`config.mk`:
```
export PLATFORM = asap7
export DESIGN_NAME = word_aligner
export DESIGN_NICKNAME = d
export VERILOG_FILES = /design/src/rtl/eth_pcs_pkg.sv /design/src/rtl/comma_detect.sv /design/src/rtl/word_aligner.sv
export SDC_FILE = /design/constraint.sdc
export NUM_CORES = 1
export LEC_CHECK = 0
export BUFFER_PORTS_ARGS = -buffer_cell BUFx2_ASAP7_75t_R
export CAP_MARGIN = 20
export CORE_MARGIN = 1.5
export CORE_UTILIZATION = 50
export CORNER = WC
export CTS_BUF_LIST = BUFx4_ASAP7_75t_R BUFx8_ASAP7_75t_R
export CTS_CLUSTER_DIAMETER = 40
export DETAILED_ROUTE_END_ITERATION = 7
export GPL_TIMING_DRIVEN = 0
export PLACE_DENSITY = 0.71
export SLEW_MARGIN = 20
export SYNTH_ARGS = -nofsm -noshare
export SYNTH_HDL_FRONTEND = slang
export SYNTH_HIERARCHICAL = 1
export SYNTH_MINIMUM_KEEP_SIZE = 0
export SYNTH_SLANG_ARGS = --single-unit
```
`constraint.sdc`:
```
# times in ps, capacitances in fF
create_clock -name clk -period 1110 [get_ports clk]
set_input_delay 277.5 -clock clk [delete_from_list [all_inputs] [get_ports clk]]
set_output_delay 277.5 -clock clk [all_outputs]
set_load 0.5 [all_outputs]
```
`src/rtl/eth_pcs_pkg.sv`:
```
// Shared PCS definitions: K28.5 comma codes, word-aligner FSM states and the
// comma-detect result payload.
package eth_pcs_pkg;

  localparam int unsigned SYM_W   = 10;
  localparam int unsigned TAIL_W  = 9;
  localparam int unsigned PHASE_W = 4;
  localparam int unsigned CNT_W   = 4;

  localparam logic [SYM_W-1:0] K28_5_RDN = 10'b0011111010;
  localparam logic [SYM_W-1:0] K28_5_RDP = 10'b1100000101;

  typedef enum logic [1:0] {
    ST_HUNT   = 2'd0,
    ST_VERIFY = 2'd1,
    ST_LOCKED = 2'd2
  } align_state_e;

  typedef struct packed {
    logic               hit;
    logic [PHASE_W-1:0] phase;
  } comma_det_t;

  function automatic logic is_k28_5(input logic [SYM_W-1:0] sym);
    return (sym == K28_5_RDN) || (sym == K28_5_RDP);
  endfunction

endpackage

```
`src/rtl/comma_detect.sv`:
```
// Combinational K28.5 search over the alignment window; reports whether any
// comma is present and the bit phase of the lowest-index match.
module comma_detect
  import eth_pcs_pkg::*;
#(
  parameter int unsigned SYMBOLS = 2
) (
  input  logic [SYM_W*SYMBOLS+TAIL_W-1:0] window_i,
  output comma_det_t                      det_o
);

  localparam int unsigned W = SYM_W * SYMBOLS;

  // Scan high to low so the lowest matching index is the one that sticks.
  always_comb begin
    det_o = '0;
    for (int i = int'(W) - 1; i >= 0; i--) begin
      if (is_k28_5(window_i[i +: SYM_W])) begin
        det_o.hit   = 1'b1;
        det_o.phase = PHASE_W'(i % int'(SYM_W));
      end
    end
  end

endmodule

```
`src/rtl/word_aligner.sv`:
```
// 8b/10b word aligner: finds the K28.5 bit phase, locks after repeated
// agreement, and emits symbol-aligned words. Define WORD_ALIGNER_STATS_EN to
// add the saturating realign_count output.
module word_aligner
  import eth_pcs_pkg::*;
#(
  parameter int unsigned SYMBOLS    = 2,
  parameter int unsigned LOCK_COUNT = 3,
  parameter int unsigned LOSS_COUNT = 4
) (
  input  logic                       clk,
  input  logic                       reset,
  input  logic                       in_valid,
  input  logic [SYM_W*SYMBOLS-1:0]   in_data,
  output logic                       out_valid,
  output logic [SYM_W*SYMBOLS-1:0]   out_data,
  output logic [SYMBOLS-1:0]         out_comma,
  output logic                       locked,
  output logic [PHASE_W-1:0]         phase
`ifdef WORD_ALIGNER_STATS_EN
  ,
  output logic [15:0]                realign_count
`endif
);

  localparam int unsigned W     = SYM_W * SYMBOLS;
  localparam int unsigned WIN_W = W + TAIL_W;

  align_state_e        state_q, state_d;
  logic [PHASE_W-1:0]  cand_q, cand_d;
  logic [PHASE_W-1:0]  phase_q, phase_d;
  logic [CNT_W-1:0]    cnt_q, cnt_d;
  logic [CNT_W-1:0]    err_q, err_d;
  logic [TAIL_W-1:0]   last_q, last_d;
  logic                out_valid_q;
  logic [W-1:0]        out_data_q;
  logic [SYMBOLS-1:0]  out_comma_q;
  logic                locked_q;
`ifdef WORD_ALIGNER_STATS_EN
  logic [15:0]         realign_q, realign_d;
`endif

  logic [WIN_W-1:0]    window;
  logic [W-1:0]        aligned_c;
  logic [SYMBOLS-1:0]  comma_c;
  comma_det_t          det;

  // Only the low 9 bits of the previous word can reach a 10-bit match or a
  // phase-0..9 output slice, so that is all that is kept.
  assign window = {last_q, in_data};

  comma_detect #(
    .SYMBOLS (SYMBOLS)
  ) u_comma_detect (
    .window_i (window),
    .det_o    (det)
  );

  assign aligned_c = W'(window >> phase_q);

  always_comb begin
    comma_c = '0;
    for (int k = 0; k < int'(SYMBOLS); k++) begin
      comma_c[k] = is_k28_5(aligned_c[k*int'(SYM_W) +: SYM_W]);
    end
  end

  // Next-state: hunt / verify / locked; everything holds while in_valid is low.
  always_comb begin
    state_d = state_q;
    cand_d  = cand_q;
    phase_d = phase_q;
    cnt_d   = cnt_q;
    err_d   = err_q;
    last_d  = last_q;
`ifdef WORD_ALIGNER_STATS_EN
    realign_d = realign_q;
`endif
    if (in_valid) begin
      last_d = in_data[TAIL_W-1:0];
      if (det.hit) begin
        case (state_q)
          ST_HUNT: begin
            cand_d = det.phase;
            if (LOCK_COUNT == 1) begin
              state_d = ST_LOCKED;
              phase_d = det.phase;
              cnt_d   = '0;
            end else begin
              state_d = ST_VERIFY;
              cnt_d   = CNT_W'(1);
            end
          end
          ST_VERIFY: begin
            if (det.phase == cand_q) begin
              cnt_d = cnt_q + CNT_W'(1);
              if (cnt_d == CNT_W'(LOCK_COUNT)) begin
                state_d = ST_LOCKED;
                phase_d = cand_q;
                cnt_d   = '0;
              end
            end else begin
              cand_d = det.phase;
              cnt_d  = CNT_W'(1);
            end
          end
          ST_LOCKED: begin
            if (det.phase == phase_q) begin
              err_d = '0;
            end else begin
              err_d = err_q + CNT_W'(1);
              if (err_d == CNT_W'(LOSS_COUNT)) begin
                state_d = ST_HUNT;
                err_d   = '0;
                cnt_d   = '0;
`ifdef WORD_ALIGNER_STATS_EN
                if (realign_q != 16'hFFFF) begin
                  realign_d = realign_q + 16'd1;
                end
`endif
              end
            end
          end
          default: begin
            state_d = ST_HUNT;
            cnt_d   = '0;
            err_d   = '0;
          end
        endcase
      end
    end
  end

  always_ff @(posedge clk) begin
    if (reset) begin
      state_q     <= ST_HUNT;
      cand_q      <= '0;
      phase_q     <= '0;
      cnt_q       <= '0;
      err_q       <= '0;
      last_q      <= '0;
      out_valid_q <= 1'b0;
      out_data_q  <= '0;
      out_comma_q <= '0;
      locked_q    <= 1'b0;
`ifdef WORD_ALIGNER_STATS_EN
      realign_q   <= '0;
`endif
    end else begin
      state_q     <= state_d;
      cand_q      <= cand_d;
      phase_q     <= phase_d;
      cnt_q       <= cnt_d;
      err_q       <= err_d;
      last_q      <= last_d;
      out_valid_q <= in_valid;
      locked_q    <= (state_d == ST_LOCKED);
      if (in_valid) begin
        out_data_q  <= aligned_c;
        out_comma_q <= comma_c;
      end
`ifdef WORD_ALIGNER_STATS_EN
      realign_q   <= realign_d;
`endif
    end
  end

  assign out_valid = out_valid_q;
  assign out_data  = out_data_q;
  assign out_comma = out_comma_q;
  assign locked    = locked_q;
  assign phase     = phase_q;
`ifdef WORD_ALIGNER_STATS_EN
  assign realign_count = realign_q;
`endif

endmodule
```
==> metrics.txt, run 1 <==
Area contributors post-synth=DFFHQNx1, NAND2x1, OA211x2; Primary FF master, synth=DFFHQNx1; GRT Util Overall=0.0950; postcts setup bufs=0; R2R depth=18; period utilization=0.933; Pint=0.0673 mW; Slew HR=0.652; Max FO, Critical Path=10; actual slew at the worst max-slew pin=111 ps; switching share of total power=0.304; PD cells=1190 nW/µm²; Clk pwr share=0.226; Final GP Congestion=0.613; Fin. Hold Viols=0; crit path setup slack, layout=74.0 ps; DP Wirelength=1.51 mm; Residual DRC=0; max_cap viols=0; die width=15.3 µm; Final Skew=6.09 ps; H-tree depth=2; Fmax=965 MHz; Sink Count=51; GRT overflow=0; hold depth=1; crit path kind=primary input to flop; combinational power share=0.305; vias in the first global route=5,999; area share of the largest cell type after synthesis=0.196; Synth top cells by count=INVx1, NAND2x1, BUFx2; Synth Cell Area=75.8 µm²; DR WL M3=947 µm; pre-CTS setup slack=-15.6 ps; share of layout cells above drive strength 1=0.407; syn_area_per_cell=0.109 µm²; crit path DAT=1102 ps; die height=15.3 µm; M4 WL post-DR=177 µm; top-count cell post-synth=INVx1; Area growth syn-to-layout=9.19%; Initial Utilization=0.509; Core Box Area=149 µm²; M2 WL=663 µm; Port Buffers=49; deepest clock path buffer count=2; Diodes inserted=0; asr flop ratio synth=0; Max VDD drop=0.459 mV; post-synthesis register bit count=51; Site Rows=45; Post-Syn Nets=716; Post-Route WL=1.84 mm; synthesized instance count=693; vias=6,668; sequential share of power=0.469; io pins=51; Vias per Instance=7.94; initial detailed-routing violation count=221; Highest Signal Layer=M5; CP required=1176 ps; CTS tree=done; Hold-fix buffers, CTS=0; Worst setup EP type=flop; DR pass1 iterations=4; class of the worst hold path=flop to flop; Post-Place Cells=832; Routed Antenna Nets=0; RSZ-0062 raised after global routing=no; status=finished clean; library cell with the largest summed area after synthesis=DFFHQNx1; Max Slew Vio Count=0; largest net degree at the start of global routing=15; drt wl/cell=2.19 µm; first-pass GRT wire length=2.94 mm; startpoint types=primary input; Synth cell types=46; CTS clock-pin slew for the worst setup and hold paths=41 ps; Final min period=1036 ps; Non-Filler Instances=840; cts bufs inserted=5; setup violators final=0; post-synthesis sequential area ratio=0.196; Leakage=1070 nW; YS warnings=33; die area=234 µm²; Nets=772; hold slack=103 ps; sw power=0.0298 mW; Skew-Pair Late Insertion Delay=86 ps; clk root buf=BUFx4; CTS resizes=0
[cell families (layout without fill, tap and decap cells)]
| family | after synthesis | in the layout | synth area share |
|---|---|---|---|
| AND/OR/NAND/NOR | 268 | 268 | 0.335 |
| AO/OA/AOI/OAI | 197 | 197 | 0.305 |
| buffers and inverters | 168 | 225 | 0.144 |
| flip-flops | 51 | 51 | 0.196 |
| XOR/XNOR | 9 | 9 | 0.0190 |
[area by class of cell]
| type | count | area (µm²) |
|---|---|---|
| flip-flops and latches | 51 | 14.9 |
| fillers | 837 | 66.2 |
| well taps | 90 | 2.62 |
| clock inverters | 1 | 0.0583 |
| repair buffers | 49 | 3.57 |
| plain buffers | 81 | 7.00 |
| multi-input cells | 474 | 50.0 |
| clock buffers | 7 | 0.714 |
| inverters | 87 | 3.94 |
[per-stage QoR]
stage	utilization	power, mW	TNS, ps	cell area [µm²]
after global routing	0.556	0.101	0	82.8
final	0.556	0.0982	0	82.8
after floorplan	-	0.0703	0	75.8
after detailed placement	0.551	0.0774	-44.3	82.0
after global placement	0.551	0.0771	-29.8	82.0
after CTS	0.556	0.0982	0	82.8
[flip-flops by register name, summed over array words and instances (netlist names)]
register   flops
cand_q         4
cnt_q          4
err_q          4
last_q         9
locked         1
out_comma      2
out_data      20
out_valid      1
phase          4
state_q        2
[worst paths after layout]
| check | start | to | slack (ps) |
|---|---|---|---|
| max reg2reg | last_q[1]$_SDFFE_PP0P_ | locked$_SDFF_PP0_ | 196 |
| min reg2reg | err_q[1]$_SDFFE_PP0P_ | err_q[1]$_SDFFE_PP0P_ | 103 |
| min | err_q[1]$_SDFFE_PP0P_ | err_q[1]$_SDFFE_PP0P_ | 103 |
| max | in_data[17] | locked$_SDFF_PP0_ | 74 |
[power by group through the flow]
stage | combinational (mW) | clock (mW) | sequential (mW)
2_1_floorplan | 0.0228 | 0 | 0.0476
3_3_place_gp | 0.0293 | 0 | 0.0478
3_5_place_dp | 0.0296 | 0 | 0.0478
4_1_cts | 0.0297 | 0.0224 | 0.0461
5_1_grt | 0.0312 | 0.0236 | 0.0462
6_report | 0.0299 | 0.0222 | 0.0461
[cells in the final DEF (no fill, tap or decap), types with 5 or more instances in the layout]
master    Yosys  final
OR2x2        10     10
AND5x1        8      8
XNOR2x2       8      8
BUFx6f       11     11
AO32x1        7      7
AND2x2       37     37
AND4x1       25     25
OAI21x1       9      9
NAND2x1      71     71
BUFx2        64    113
OA211x2      52     52
AND3x1       29     29
INVx1        80     80
BUFx4         0      7
DFFHQNx1     51     51
OR3x1        25     25
AOI22x1       5      5
OA21x2       24     24
AO21x1       28     28
AOI21x1      25     25
OA22x2        6      6
NOR2x1       23     23
OR5x1         6      6
AO22x1       25     25
INVx2         6      7
AO221x1       5      5
OR4x1        13     13
[critical path, cell delays in order]
cell     delay [ps]
BUFx2            34
BUFx6f           37
OR2x2            39
OR3x1            53
OA33x2           68
OA211x2          67
OA211x2          61
OA211x2          50
OA21x2           46
XNOR2x2          43
OR5x1           104
INVx2            21
AND5x2           68
OA22x2           36
OA211x2          38
BUFx3            26
AND2x2           28
[per-layer routing]
metal | track usage | vias up
M1 | - | 2555
M2 | 0.205 | 3559
M3 | 0.211 | 490
M4 | 0.0175 | 64
M5 | 0.0214 | 0
M6 | 0 | 0
M7 | 0 | -
No activity file was read; power rests on OpenSTA's default activity.
==> run 2: changes to the inputs <==
--- a/config.mk
+++ b/config.mk
@@ -5,8 +5,10 @@
 export SDC_FILE = /design/constraint.sdc
 export NUM_CORES = 1
 export LEC_CHECK = 0
+export ABC_AREA = 1
 export BUFFER_PORTS_ARGS = -buffer_cell BUFx2_ASAP7_75t_R
 export CAP_MARGIN = 20
+export CORE_ASPECT_RATIO = 1.2
 export CORE_MARGIN = 1.5
 export CORE_UTILIZATION = 50
 export CORNER = WC
@@ -14,7 +16,7 @@
 export CTS_CLUSTER_DIAMETER = 40
 export DETAILED_ROUTE_END_ITERATION = 7
 export GPL_TIMING_DRIVEN = 0
-export PLACE_DENSITY = 0.71
+export PLACE_DENSITY = 0.7
 export SLEW_MARGIN = 20
 export SYNTH_ARGS = -nofsm -noshare
 export SYNTH_HDL_FRONTEND = slang
==> metrics.txt, run 2 <==
vias=7,313 (was 6,668); GRT overflow=0 (unchanged); max_cap viols=0 (unchanged); Final Power=0.103 mW (was 0.0982 mW); Site Rows=55 (was 45); M4 WL post-DR=153 µm (was 177 µm); Routed Antenna Nets=0 (unchanged); hold depth=2 (was 1); crit path kind=primary input to flop (unchanged); R2R depth=18 (unchanged); Max Slew Vio Count=0 (unchanged); Diodes inserted=0 (unchanged); cts bufs inserted=5 (unchanged); drt wl/cell=2.08 µm (was 2.19 µm); M3 usage=0.213 (was 0.211); CP required=1178 ps (was 1176 ps); Sink Count=51 (unchanged); top-count cell post-synth=AOI21x1 (was INVx1); busiest grt layer=M2 (was M3); deepest clock path buffer count=2 (unchanged); PD cells=1010 nW/µm² (was 1190 nW/µm²); sw power=0.0355 mW (was 0.0298 mW); clk root buf=BUFx4 (unchanged); CTS resizes=0 (unchanged); number of flip-flops in the largest register=20 (unchanged); Area growth syn-to-layout=8.05% (was 9.19%); CTS tree=done (unchanged); status=finished clean (unchanged); YS warnings=33 (unchanged); Final min period=881 ps (was 1036 ps); post-synthesis sequential area ratio=0.156 (was 0.196); Hold-fix buffers, CTS=0 (unchanged); initial detailed-routing violation count=124 (was 221); class of the worst hold path=flop to flop (unchanged); Pint=0.0665 mW (was 0.0673 mW); worst r2r src=last_q[3]$_SDFFE_PP0P_ (was last_q[1]$_SDFFE_PP0P_); Non-Filler Instances=1,046 (was 840); io pins=51 (unchanged); worst setup path endpoint=cand_q[3]$_SDFFE_PP0P_ (was locked$_SDFF_PP0_); sequential share of power=0.443 (was 0.469); Max VDD drop=0.381 mV (was 0.459 mV); Final Skew=5.94 ps (was 6.09 ps); critical-path cell list=BUFx2 -> INVx2 -> NOR2x1 -> NAND2x2 -> INVx2 -> NAND2x1 -> NOR2x1 -> NOR2x1 -> NAND2x1 -> OAI21x1 -> AOI21x1 -> OAI21x1 -> AOI21x1 -> OAI21x1 -> AOI21x1 -> XOR2x2 -> OAI21x1 -> OR5x1 -> BUFx3 -> NAND2x1 -> OA21x2 (was BUFx2 -> BUFx6f -> OR2x2 -> OR3x1 -> OA33x2 -> OA211x2 -> OA211x2 -> OA211x2 -> OA21x2 -> XNOR2x2 -> OR5x1 -> INVx2 -> AND5x2 -> OA22x2 -> OA211x2 -> BUFx3 -> AND2x2); Nets=958 (was 772); M2 WL=831 µm (was 663 µm); r2r endpoint=cand_q[3]$_SDFFE_PP0P_ (was locked$_SDFF_PP0_); Core Box Area=186 µm² (was 149 µm²); Post-Place Cells=1,038 (was 832); R2R Setup Slk=309 ps (was 196 ps); first-pass GRT wire length=3.48 mm (was 2.94 mm); DP Wirelength=1.78 mm (was 1.51 mm); die width=15.6 µm (was 15.3 µm); Residual DRC=0 (unchanged); Synth cell types=41 (was 46); Clk pwr share=0.240 (was 0.226); final instance area=103 µm² (was 82.8 µm²); switching share of total power=0.343 (was 0.304); die area=282 µm² (was 234 µm²); routing usage on M2=0.216 (was 0.205); combinational power share=0.317 (was 0.305); Max FO, Critical Path=10 (unchanged); vias in the first global route=6,746 (was 5,999); crit path setup slack, layout=229 ps (was 74.0 ps); Finished Core Util=0.553 (was 0.556); CTS clock-pin slew for the worst setup and hold paths=45 ps (was 41 ps); post-synthesis register bit count=51 (unchanged); Worst setup EP type=flop (unchanged); CP max stage delay=65 ps (was 104 ps); Fin. Hold Viols=0 (unchanged); GRT Util Overall=0.0951 (was 0.0950); Primary FF master, synth=DFFHQNx1 (unchanged); Leakage=1340 nW (was 1070 nW); library cell with the largest summed area after synthesis=DFFHQNx1 (unchanged); most frequent cells in the layout=AOI21x1, INVx1, NAND2x1, OAI21x1, NOR2x1 (was BUFx2, INVx1, NAND2x1, OA211x2, DFFHQNx1); H-tree depth=2 (unchanged); syn_area_per_cell=0.108 µm² (was 0.109 µm²); cell mode on critical path=OAI21x1 (was OA211x2); setup violators final=0 (unchanged); DR pass1 iterations=4 (unchanged); Vias per Instance=6.99 (was 7.94); Post-Route WL=2.18 mm (was 1.84 mm); Port Buffers=49 (unchanged); Final GP Congestion=0.584 (was 0.613); largest net degree at the start of global routing=17 (was 15); Synth Cell Area=95.1 µm² (was 75.8 µm²); Crit-path slowest cell=OR5x1 (unchanged); period utilization=0.794 (was 0.933); Skew-Pair Late Insertion Delay=88 ps (was 86 ps); die height=18.1 µm (was 15.3 µm); Initial Utilization=0.511 (was 0.509); GR Util M4=0.0104 (was 0.0175); area post-placement=102 µm² (was 82.0 µm²); startpoint types=primary input (unchanged); RSZ-0062 raised after global routing=no (unchanged); crit path DAT=949 ps (was 1102 ps); area share of the largest cell type after synthesis=0.156 (was 0.196); CP Launch Point=in_data[16] (was in_data[17]); share of layout cells above drive strength 1=0.275 (was 0.407); synthesized instance count=879 (was 693); Post-Syn Nets=902 (was 716); pre-CTS setup slack=133 ps (was -15.6 ps); Synth top cells by count=AOI21x1, INVx1, NAND2x1 (was INVx1, NAND2x1, BUFx2); actual slew at the worst max-slew pin=124 ps (was 111 ps); hold slack=98.0 ps (was 103 ps); DR WL M3=1.15 mm (was 947 µm); Slew HR=0.614 (was 0.652); postcts setup bufs=0 (unchanged); Area contributors post-synth=DFFHQNx1, AOI21x1, OAI21x1 (was DFFHQNx1, NAND2x1, OA211x2); Fmax=1130 MHz (was 965 MHz); total negative setup slack=0 ps (unchanged); asr flop ratio synth=0 (unchanged); commonest non-fill, non-tap cell in the layout=AOI21x1 (was BUFx2)
==> run 2: cell count changes after synthesis, moves of 12 or more <==
cell / previous run / this run
AOI21x1: 25 / 115
OAI21x1: 9 / 89
NOR2x1: 23 / 86
OA211x2: 52 / 1
BUFx2: 64 / 14
INVx1: 80 / 113
NAND2x1: 71 / 101
OA21x2: 24 / 52
AO22x1: 25 / 0
NAND3x1: 2 / 16
INVx2: 6 / 18
==> run 2: critical path: cells and delay by family <==
| family | cells | cell delay [ps] |
|---|---|---|
| simple gates | 8 | 267 |
| buf+inv | 4 | 144 |
| compound gates | 8 | 195 |
| xor+xnor | 1 | 58 |
==> run 2: layout make-up <==
type | instances | area (µm²)
Inverter | 138 | 6.59
Tap cell | 110 | 3.21
Sequential cell | 51 | 14.9
Timing Repair Buffer | 49 | 3.57
Clock buffer | 6 | 0.685
Multi-Input combinational cell | 641 | 67.3
Buffer | 49 | 6.37
Clock inverter | 2 | 0.190
Fill cell | 1121 | 83.2
==> run 2: metal layers <==
| layer | up-vias | share of wire |
|---|---|---|
| M1 | 2999 | - |
| M2 | 3968 | 0.38 |
| M3 | 318 | 0.53 |
| M4 | 28 | 0.070 |
| M5 | 0 | 0.018 |
| M6 | 0 | 0 |
| M7 | - | 0 |
==> run 2: logic make-up after synthesis <==
group                  Yosys count  share of synthesized area
buffers and inverters          187                      0.136
AO/OA/AOI/OAI                  285                      0.335
AND/OR/NAND/NOR                347                      0.357
XOR/XNOR                         9                     0.0152
flip-flops                      51                      0.156
==> run 2: worst min-delay path by stage <==
stage | startpoint | endpoint | slack (ps)
CTS | out_data[13]$_SDFFE_PP0P_ | out_data[13]$_SDFFE_PP0P_ | 98
finish | out_data[13]$_SDFFE_PP0P_ | out_data[13]$_SDFFE_PP0P_ | 98
floorplan | out_comma[0]$_SDFFE_PP0P_ | out_comma[0]$_SDFFE_PP0P_ | 95
global placement | out_data[18]$_SDFFE_PP0P_ | out_data[18]$_SDFFE_PP0P_ | 98
global route | out_data[9]$_SDFFE_PP0P_ | out_data[9]$_SDFFE_PP0P_ | 102
detailed placement | out_data[13]$_SDFFE_PP0P_ | out_data[13]$_SDFFE_PP0P_ | 98
==> run 2: power by group through the flow <==
stage                     combinational (mW)  sequential, mW  clock (mW)
final                                 0.0327          0.0458      0.0248
after global routing                  0.0345          0.0459      0.0264
after CTS                             0.0327          0.0458      0.0251
after detailed placement              0.0327          0.0476           0
after global placement                0.0325          0.0476           0
after floorplan                       0.0252          0.0475           0
